### src/rtl/cordic_pkg.sv
// Shared constants for the CORDIC sine/cosine pipeline: arctangent table,
// rounding helper and the CORDIC gain used to size the start vector.
package cordic_pkg;

    localparam int CORDIC_GAIN_Q16 = 107922;

    // atan(2^-i) as a fraction of the full circle, full circle = 2^32
    localparam logic [31:0] ATAN_LUT [30] = '{
        32'h2000_0000, 32'h12E4_051E, 32'h09FB_385B, 32'h0511_11D4,
        32'h028B_0D43, 32'h0145_D7E1, 32'h00A2_F61E, 32'h0051_7C55,
        32'h0028_BE53, 32'h0014_5F2F, 32'h000A_2F98, 32'h0005_17CC,
        32'h0002_8BE6, 32'h0001_45F3, 32'h0000_A2FA, 32'h0000_517D,
        32'h0000_28BE, 32'h0000_145F, 32'h0000_0A30, 32'h0000_0518,
        32'h0000_028C, 32'h0000_0146, 32'h0000_00A3, 32'h0000_0051,
        32'h0000_0029, 32'h0000_0014, 32'h0000_000A, 32'h0000_0005,
        32'h0000_0003, 32'h0000_0001
    };

    function automatic logic [31:0] atan_z(input int i, input int z_sz);
        logic [32:0] r;
        if (z_sz >= 32) return ATAN_LUT[5'(i)];
        r = {1'b0, ATAN_LUT[5'(i)]} + (33'd1 << (31 - z_sz));
        return 32'(r >> (32 - z_sz));
    endfunction

endpackage

### src/rtl/cordic_stage.sv
// One registered CORDIC micro-rotation; the whole stage holds while en is low.
module cordic_stage #(
    parameter int              W     = 18,
    parameter int              Z_SZ  = 16,
    parameter int              SHIFT = 0,
    parameter logic [Z_SZ-1:0] ATAN  = '0
) (
    input  logic                clk,
    input  logic                rst_n,
    input  logic                en,
    input  logic                v_in,
    input  logic signed [W-1:0] x_in,
    input  logic signed [W-1:0] y_in,
    input  logic [Z_SZ-1:0]     z_in,
    output logic                v_out,
    output logic signed [W-1:0] x_out,
    output logic signed [W-1:0] y_out,
    output logic [Z_SZ-1:0]     z_out
);

    logic signed [W-1:0] x_sh, y_sh, x_d, y_d, x_q, y_q;
    logic [Z_SZ-1:0]     z_d, z_q;
    logic                v_d, v_q;

    always_comb begin
        x_sh = x_in >>> SHIFT;
        y_sh = y_in >>> SHIFT;
        x_d  = x_q;
        y_d  = y_q;
        z_d  = z_q;
        v_d  = v_q;
        if (en) begin
            v_d = v_in;
            // negative residual angle: rotate clockwise
            if (z_in[Z_SZ-1]) begin
                x_d = x_in + y_sh;
                y_d = y_in - x_sh;
                z_d = z_in + ATAN;
            end else begin
                x_d = x_in - y_sh;
                y_d = y_in + x_sh;
                z_d = z_in - ATAN;
            end
        end
    end

    always_ff @(posedge clk or negedge rst_n) begin
        if (!rst_n) begin
            x_q <= '0;
            y_q <= '0;
            z_q <= '0;
            v_q <= 1'b0;
        end else begin
            x_q <= x_d;
            y_q <= y_d;
            z_q <= z_d;
            v_q <= v_d;
        end
    end

    assign x_out = x_q;
    assign y_out = y_q;
    assign z_out = z_q;
    assign v_out = v_q;

endmodule

### src/rtl/cordic_sincos_pipe.sv
// Fully pipelined CORDIC sine/cosine generator with optional DDS phase accumulator
// and a single advance signal that stalls the whole pipe when the output is blocked.
module cordic_sincos_pipe import cordic_pkg::*; #(
    parameter int XY_SZ  = 16,
    parameter int Z_SZ   = 16,
    parameter int STG    = 14,
    parameter int ACC_SZ = 32,
    // start magnitude rounded up so the gain-scaled peak lands on full scale
    parameter int AMP    = int'(((64'(2**(XY_SZ-1) - 1) << 16) + 64'(CORDIC_GAIN_Q16) - 64'd1)
                                / 64'(CORDIC_GAIN_Q16))
) (
    input  logic                    CLK_100MHZ,
    input  logic                    RST_N,
    input  logic                    mode,
    input  logic [ACC_SZ-1:0]       freq_word,
    input  logic                    in_valid,
    output logic                    in_ready,
    input  logic [Z_SZ-1:0]         in_angle,
    output logic                    out_valid,
    input  logic                    out_ready,
    output logic signed [XY_SZ-1:0] sin_out,
    output logic signed [XY_SZ-1:0] cos_out
);

    localparam int W = XY_SZ + 2;
    localparam logic signed [W-1:0] AMP_W = W'(AMP);
    localparam logic signed [W-1:0] MAXV  = W'((2**(XY_SZ-1)) - 1);

    function automatic logic signed [XY_SZ-1:0] sat(input logic signed [W-1:0] v);
        if (v > MAXV)  return XY_SZ'(MAXV);
        if (v < -MAXV) return XY_SZ'(-MAXV);
        return XY_SZ'(v);
    endfunction

    logic                    adv, accept;
    logic [Z_SZ-1:0]         angle;
    logic [ACC_SZ-1:0]       acc_d, acc_q;
    logic signed [W-1:0]     x0_d, x0_q, y0_d, y0_q;
    logic [Z_SZ-1:0]         z0_d, z0_q;
    logic                    v0_d, v0_q;
    logic signed [XY_SZ-1:0] sin_d, sin_q, cos_d, cos_q;
    logic                    ov_d, ov_q;

    logic signed [W-1:0]     xs [0:STG];
    logic signed [W-1:0]     ys [0:STG];
    logic [Z_SZ-1:0]         zs [0:STG];
    logic                    vs [0:STG];
    logic                    z_final_unused;

    always_comb begin
        adv    = !ov_q || out_ready;
        accept = in_valid && adv;
        angle  = mode ? acc_q[ACC_SZ-1 -: Z_SZ] : in_angle;
        acc_d  = accept ? acc_q + freq_word : acc_q;
        x0_d   = x0_q;
        y0_d   = y0_q;
        z0_d   = z0_q;
        v0_d   = v0_q;
        sin_d  = sin_q;
        cos_d  = cos_q;
        ov_d   = ov_q;
        if (adv) begin
            v0_d = in_valid;
            // fold the angle into +/-90 deg so the micro-rotations can converge
            case (angle[Z_SZ-1 -: 2])
                2'b01: begin
                    x0_d = '0;
                    y0_d = AMP_W;
                    z0_d = {2'b00, angle[Z_SZ-3:0]};
                end
                2'b10: begin
                    x0_d = '0;
                    y0_d = -AMP_W;
                    z0_d = {2'b11, angle[Z_SZ-3:0]};
                end
                default: begin
                    x0_d = AMP_W;
                    y0_d = '0;
                    z0_d = angle;
                end
            endcase
            sin_d = sat(ys[STG]);
            cos_d = sat(xs[STG]);
            ov_d  = vs[STG];
        end
    end

    always_ff @(posedge CLK_100MHZ or negedge RST_N) begin
        if (!RST_N) begin
            acc_q <= '0;
            x0_q  <= '0;
            y0_q  <= '0;
            z0_q  <= '0;
            v0_q  <= 1'b0;
            sin_q <= '0;
            cos_q <= '0;
            ov_q  <= 1'b0;
        end else begin
            acc_q <= acc_d;
            x0_q  <= x0_d;
            y0_q  <= y0_d;
            z0_q  <= z0_d;
            v0_q  <= v0_d;
            sin_q <= sin_d;
            cos_q <= cos_d;
            ov_q  <= ov_d;
        end
    end

    assign xs[0] = x0_q;
    assign ys[0] = y0_q;
    assign zs[0] = z0_q;
    assign vs[0] = v0_q;

    for (genvar gi = 0; gi < STG; gi++) begin : g_stage
        cordic_stage #(
            .W     (W),
            .Z_SZ  (Z_SZ),
            .SHIFT (gi),
            .ATAN  (Z_SZ'(atan_z(gi, Z_SZ)))
        ) u_stage (
            .clk   (CLK_100MHZ),
            .rst_n (RST_N),
            .en    (adv),
            .v_in  (vs[gi]),
            .x_in  (xs[gi]),
            .y_in  (ys[gi]),
            .z_in  (zs[gi]),
            .v_out (vs[gi+1]),
            .x_out (xs[gi+1]),
            .y_out (ys[gi+1]),
            .z_out (zs[gi+1])
        );
    end

    assign z_final_unused = ^zs[STG];

    assign in_ready  = adv;
    assign out_valid = ov_q;
    assign sin_out   = sin_q;
    assign cos_out   = cos_q;

endmodule

### config.mk
export PLATFORM = asap7
export DESIGN_NAME = cordic_sincos_pipe
export DESIGN_NICKNAME = d
export VERILOG_FILES = /design/src/rtl/cordic_pkg.sv /design/src/rtl/cordic_stage.sv /design/src/rtl/cordic_sincos_pipe.sv
export SDC_FILE = /design/constraint.sdc
export NUM_CORES = 2
export LEC_CHECK = 0
export ABC_CLOCK_PERIOD_IN_PS = 480
export BUFFER_PORTS_ARGS = -buffer_cell BUFx2_ASAP7_75t_R
export CAP_MARGIN = 20
export CORE_MARGIN = 1
export CORE_UTILIZATION = 50
export CORNER = BC
export DETAILED_ROUTE_END_ITERATION = 12
export PLACE_DENSITY = 0.67
export REMOVE_ABC_BUFFERS = 1
export SYNTH_ARGS = -nofsm -noshare
export SYNTH_HDL_FRONTEND = slang
export SYNTH_SLANG_ARGS = --single-unit
### constraint.sdc
# times in ps, capacitances in fF
create_clock -name CLK_100MHZ -period 480 [get_ports CLK_100MHZ]
set_input_delay 24 -clock CLK_100MHZ [delete_from_list [all_inputs] [get_ports CLK_100MHZ]]
set_output_delay 24 -clock CLK_100MHZ [all_outputs]
set_load 3 [all_outputs]
==> Word-level counts from Yosys, hierarchy flattened <==
Cells that the tools add are included.
{ "totals": {"register_bits": 844, "inputBits": 53, "output_inout_bits": 34, "word_cells": 218} }
{ "classes": {"n_addsub": 82, "magnitude_cmp": 4, "n_eq_ne": 2, "muxes": 63, "reduce_logical": 4} }
{ "op_table": {"columns": ["op", "n"], "rows": [
  ["18-bit 2-to-1 mux", 28],
  ["16-bit 2-to-1 mux", 22],
  ["18-bit by 10-bit adder with 18-bit output", 2],
  ["18-bit by 11-bit adder with 18-bit output", 2],
  ["18-bit by 12-bit adder with 18-bit output", 2],
  ["18-bit by 13-bit adder with 18-bit output", 2],
  ["18-bit by 14-bit adder with 18-bit output", 2],
  ["18-bit by 15-bit adder with 18-bit output", 2],
  ["18-bit by 16-bit adder with 18-bit output", 2],
  ["18-bit by 17-bit adder with 18-bit output", 2],
  ["18-bit by 5-bit adder with 18-bit output", 2],
  ["18-bit by 6-bit adder with 18-bit output", 2],
  ["18-bit by 7-bit adder with 18-bit output", 2],
  ["18-bit by 8-bit adder with 18-bit output", 2],
  ["18-bit by 9-bit adder with 18-bit output", 2],
  ["18-bit by 16-bit greater-than comparator with 1-bit output, second input constant", 2],
  ["18-bit by 16-bit < comparator with 1-bit output, second input constant", 2],
  ["18-bit case mux with 2 select lines", 1],
  ["18-bit by 10-bit subtractor with 18-bit output", 2],
  ["18-bit by 11-bit subtractor with 18-bit output", 2],
  ["18-bit by 12-bit subtractor with 18-bit output", 2],
  ["18-bit by 13-bit subtractor with 18-bit output", 2],
  ["18-bit by 14-bit subtractor with 18-bit output", 2],
  ["18-bit by 15-bit subtractor with 18-bit output", 2],
  ["45 further kinds", 62]
]} }

==> Logic depth before layout (Yosys ltp) <==
{ "depth": {"depth_word": 7, "ltp_mapped": 21, "mapped_depth_nobuf": 18} }

==> Cells and area by module <==
A second synthesis with hierarchy kept.
{ "unflattened": {"hier_cells": 10463, "area_unflattened_um2": 1307.928} }
{ "modules_own_cells": {"columns": ["mod", "instances", "cells_per_inst", "area_per_inst_um2", "seq_area_each_um2"], "rows": [
  ["cordic_sincos_pipe", 1, 719, 95.149, 32.222],
  ["cordic_stage at g_stage[2].u_stage", 1, 765, 95.076, 20.091],
  ["cordic_stage at g_stage[4].u_stage", 1, 765, 94.814, 20.091],
  ["cordic_stage at g_stage[1].u_stage", 1, 739, 93.181, 20.091],
  ["cordic_stage at g_stage[7].u_stage", 1, 748, 93.020, 20.091],
  ["cordic_stage at g_stage[5].u_stage", 1, 744, 92.598, 20.091],
  ["cordic_stage at g_stage[6].u_stage", 1, 729, 90.717, 20.091],
  ["cordic_stage at g_stage[8].u_stage", 1, 729, 89.973, 20.091],
  ["cordic_stage at g_stage[3].u_stage", 1, 702, 88.078, 20.091],
  ["cordic_stage at g_stage[9].u_stage", 1, 657, 81.269, 20.091],
  ["cordic_stage at g_stage[0].u_stage", 1, 650, 79.519, 19.712],
  ["cordic_stage at g_stage[10].u_stage", 1, 628, 79.111, 20.091],
  ["cordic_stage at g_stage[11].u_stage", 1, 630, 78.703, 20.091],
  ["cordic_stage at g_stage[12].u_stage", 1, 621, 78.499, 20.091],
  ["cordic_stage at g_stage[13].u_stage", 1, 637, 78.222, 20.091]
]} }

==> Worst setup path after synthesis <==
Ideal clock, no wire load.
{ "synth_timing": {"kind": "register -> register", "startpoint": "register g_stage[8].u_stage.z_q[15]", "endpoint": "register g_stage[9].u_stage.y_q[15]", "setup_ps": 14.7, "arrival_ps": 490.3, "required_ps": 465.3, "slack_ps": -25.0, "stages_incl_launch_ff": 20, "n_path_buf": 3, "synth_period_minus_slack_ps": 505.0, "path_cell_list": "DFFASRHQNx1 BUFx2 BUFx2 BUFx2 AND2x2 XNOR2x2 FAx1 FAx1 INVx1 AND4x1 OR3x1 AOI21x1 OR4x1 AO32x1 OR4x1 OR3x1 OR4x1 AO22x1 XNOR2x1 AO21x1"} }
{ "synth_via": {"elab_chain_len": 1} }
{ "synth_rtl": {"columns": ["element", "line", "source"], "rows": [
  ["from (decl)", "cordic_stage.sv:22", "logic [Z_SZ-1:0] z_d, z_q;"],
  ["from (signal assigned)", "cordic_stage.sv:56", "z_q <= z_d;"],
  ["18-bit 2-to-1 mux", "cordic_stage.sv:35", "if (z_in[Z_SZ-1]) begin"],
  ["to (signal assigned)", "cordic_stage.sv:55", "y_q <= y_d;"],
  ["to (decl)", "cordic_stage.sv:21", "logic signed [W-1:0] x_sh, y_sh, x_d, y_d, x_q, y_q;"]
]} }
No other way between the ends.
A chain may end at the register's enable or synchronous reset.

==> Worst setup path after layout <==
{ "layout_timing": {"startpoint": "register g_stage[8].u_stage.z_q[15]", "endpoint": "register g_stage[9].u_stage.x_q[17]"} }
{ "layout_via": {"elab_chain_len": 1} }
{ "layout_rtl": {"columns": ["element", "line", "source"], "rows": [
  ["18-bit 2-to-1 mux", "cordic_stage.sv:35", null],
  ["to (signal assigned)", "cordic_stage.sv:49", "x_q <= '0;"],
  ["to (signal assigned)", "cordic_stage.sv:54", "x_q <= x_d;"],
  ["to (decl)", "cordic_stage.sv:21", null]
]} }
No other way between the ends.

==> metrics.cfg <==
[outcome]
status = completed

[flow_run]
max_cap_violations = 0

[logic_synthesis]
synthArstFlopShare_pct = 100
synth_area_um2 = 1030
ys_seq_elements = 771
synthFlopType = DFFASRHQNx1
yosys_warnings = 1
avgSynthCellArea_um2 = 0.133
synth_cells = 7739
ys_seq_area_share_pct = 28.5
synthDistinctLibCells = 49

[drt]
final_antenna_net_count = 0
vias = 68500
wl_per_cell_um = 2.24
vias_per_cell = 7.77
routed_wl_um = 19700
drtPass1Iterations = 4
drcViolationCount = 0
drt-initial-drc-count = 1611

[place]
hpwl_um = 14700
numPortBuffers = 86
gp_congestion = 0.577
post_dp_cell_area_um2 = 1050

[grt]
grt_pass1_wl_um = 31600
grt_max_degree = 189
overflow = 0
grt_pass1_vias = 62900
grt_usage_pct = 10.3

[sta]
tns_ps = 0
worstMarginPinSlew_ps = 289
min_period_over_period_pct = 93.9
drv_slew = 0
finalHoldViolations = 0
rsz0062_at_grt = no
fin_crit_ps = 451
skew_ps = 9.82
fmax_mhz = 2220
setup_viol = 0
slew-limit-headroom_pct = 9.81

[floorplan]
die_area_um2 = 2240
start_util_pct = 50.3
fp.dieW_um = 47.3
io-pin-count = 87
core_area_um2 = 2040
num_rows = 167
die_h_um = 47.3

[clock_tree]
numCtsBuffers = 46
cts_num_sinks = 771
root_buffer = BUFx16f
cts_resized = 0
clk_pin_slew_ps = 16
htreeDepth = 2
cts_tree = done
clk_path_buf_depth = 3
worstSkewPairLatency_ps = 79

[final_layout]
n_antenna_cell = 0
area_delta_synth_final_pct = 5.88
fin_util_pct = 53.3
mostFrequentLayoutCells = XNOR2x2 (998), AO21x1 (927), DFFASRHQNx1 (771), TIEHIx1 (771), OA21x2 (575)
fin_area_um2 = 1090
layout_commonest_cell = XNOR2x2
nNetsFinal = 8476
drive_above_1_share_pct = 39.7
fill_cells = 10400

[critical_path]
cp.arrival_ps = 516
endpoint_kind = flip-flop
crit_fanout = 29
worstPathRequired_ps = 545
crit_path_start_kind = flip-flop
path_class = flip-flop to flip-flop

[worst_hold_path]
hold_path_class = primary input to async pin

[flip-flops by register name, summed over array words and instances, names as in the netlist, 3 cells and up]
signal / flops
g_stage.u_stage.z_out: 192
z0_q: 15
g_stage.u_stage.v_out: 14
acc_q: 32
g_stage.u_stage.x_out: 240
sin_out: 16
y0_q: 3
cos_out: 16
g_stage.u_stage.y_out: 240
[final timing paths]
path	from	endpoint	slack (ps)	depth (start not counted)
worst max-delay path	g_stage[8].u_stage.z_out[15]$_DFFE_PN0P_	g_stage[9].u_stage.x_out[17]$_DFFE_PN0P_	29	17
worst min register to register	g_stage[13].u_stage.v_out$_DFFE_PN0P_	out_valid$_DFFE_PN0P_	36	1
min in group CLK_100MHZ	freq_word[9]	acc_q[9]$_DFFE_PN0P_	18	6
worst min-delay path	RST_N	sin_out[11]$_DFFE_PN0P_	11	5
worst max register to register	g_stage[8].u_stage.z_out[15]$_DFFE_PN0P_	g_stage[9].u_stage.x_out[17]$_DFFE_PN0P_	29	17
max in group asynchronous	RST_N	acc_q[0]$_DFFE_PN0P_	286	6
[synthesized netlist by cell type (12+ instances only)]
master         n  area, µm²
XNOR2x2      998        160
AO21x1       927       81.1
DFFASRHQNx1  771        292
OA21x2       575       58.7
BUFx2        572       41.7
INVx1        476       20.8
NAND2x1      460       40.2
NOR2x1       428       37.4
AND2x2       427       37.4
OR2x2        209       18.3
XOR2x2       208       33.4
MAJx2        195       25.6
OR3x1        194       17.0
AND3x1       179       15.7
AOI21x1      146       17.0
AND4x1       134       13.7
OA211x2      134       15.6
OAI21x1      130       15.2
OR4x1        111       11.3
FAx1          68       13.9
AND5x1        48       5.60
OR5x1         39       4.55
AO22x1        37       4.86
AO31x2        35       8.16
NAND3x1       31       4.97
AO32x1        28       3.27
AO221x1       27       3.94
OA22x2        27       3.94
NOR3x1        20       3.21
OA31x2        14       3.06
OAI22x1       12       1.75
[area by class of cell]
class / count / area (µm²) / area share [%]
Timing Repair Buffer: 383 / 32.4 / 2.98
Multi-Input combinational cell: 5905 / 671 / 61.7
Tap cell: 418 / 12.2 / 1.12
Tie cell: 771 / 33.7 / 3.10
Inverter: 477 / 20.9 / 1.93
Sequential cell: 771 / 292 / 26.9
Clock inverter: 21 / 3.06 / 0.282
Clock buffer: 61 / 22.2 / 2.04
[layer usage]
metal  up-vias  routed length [µm]  track usage (%)
M7           -                   0                0
M6           0                   0                0
M5           0                 369             1.56
M4         185                1120             1.07
M3        2523               11000             24.2
M2       39200                7190             22.8
M1       26500                   -                -
[through the flow]
step,setup slack [ps],cells,hold WS (ps)
finish,29.2,8807,10.8
global route,15.8,8807,12.0
CTS,16.2,8802,0.131
detailed placement,19.9,8553,36.1
global placement,21.5,8553,35.9
floorplan,-11141,7924,7.10
[what timing repair did]
action,CTS,global route
setup buffers,0,4
hold buffers,167,0
endpoints found under the setup margin,0,1
hold endpoints to repair,315,0
[cell families (layout without fill, tap and decap cells)]
family | Yosys count | count (layout) | share of synthesized area [%]
fa+ha+maj | 263 | 263 | 3.84
xor+xnor | 1209 | 1209 | 18.9
compound gates | 2149 | 2149 | 22.1
flops | 771 | 771 | 28.5
buf+inv | 1062 | 942 | 6.24
other cells | 1 | 771 | 0.00426
simple gates | 2284 | 2284 | 20.5
[worst max-delay path: stages (launching register included)]
cell         delay, ps
DFFASRHQNx1         45
BUFx6f              23
AND2x2              25
XNOR2x2             21
FAx1                22
FAx1                31
INVx1               21
AND4x1              18
OA33x2              27
AO221x1             25
AO31x2              18
MAJx2               23
AO21x1              27
OR4x1               34
NAND3x1             15
OA21x2              18
XOR2x2              23
OA21x2              15
Power is not shown: default switching activity piles up to over one toggle a cycle in this logic, so the estimate is an artifact.
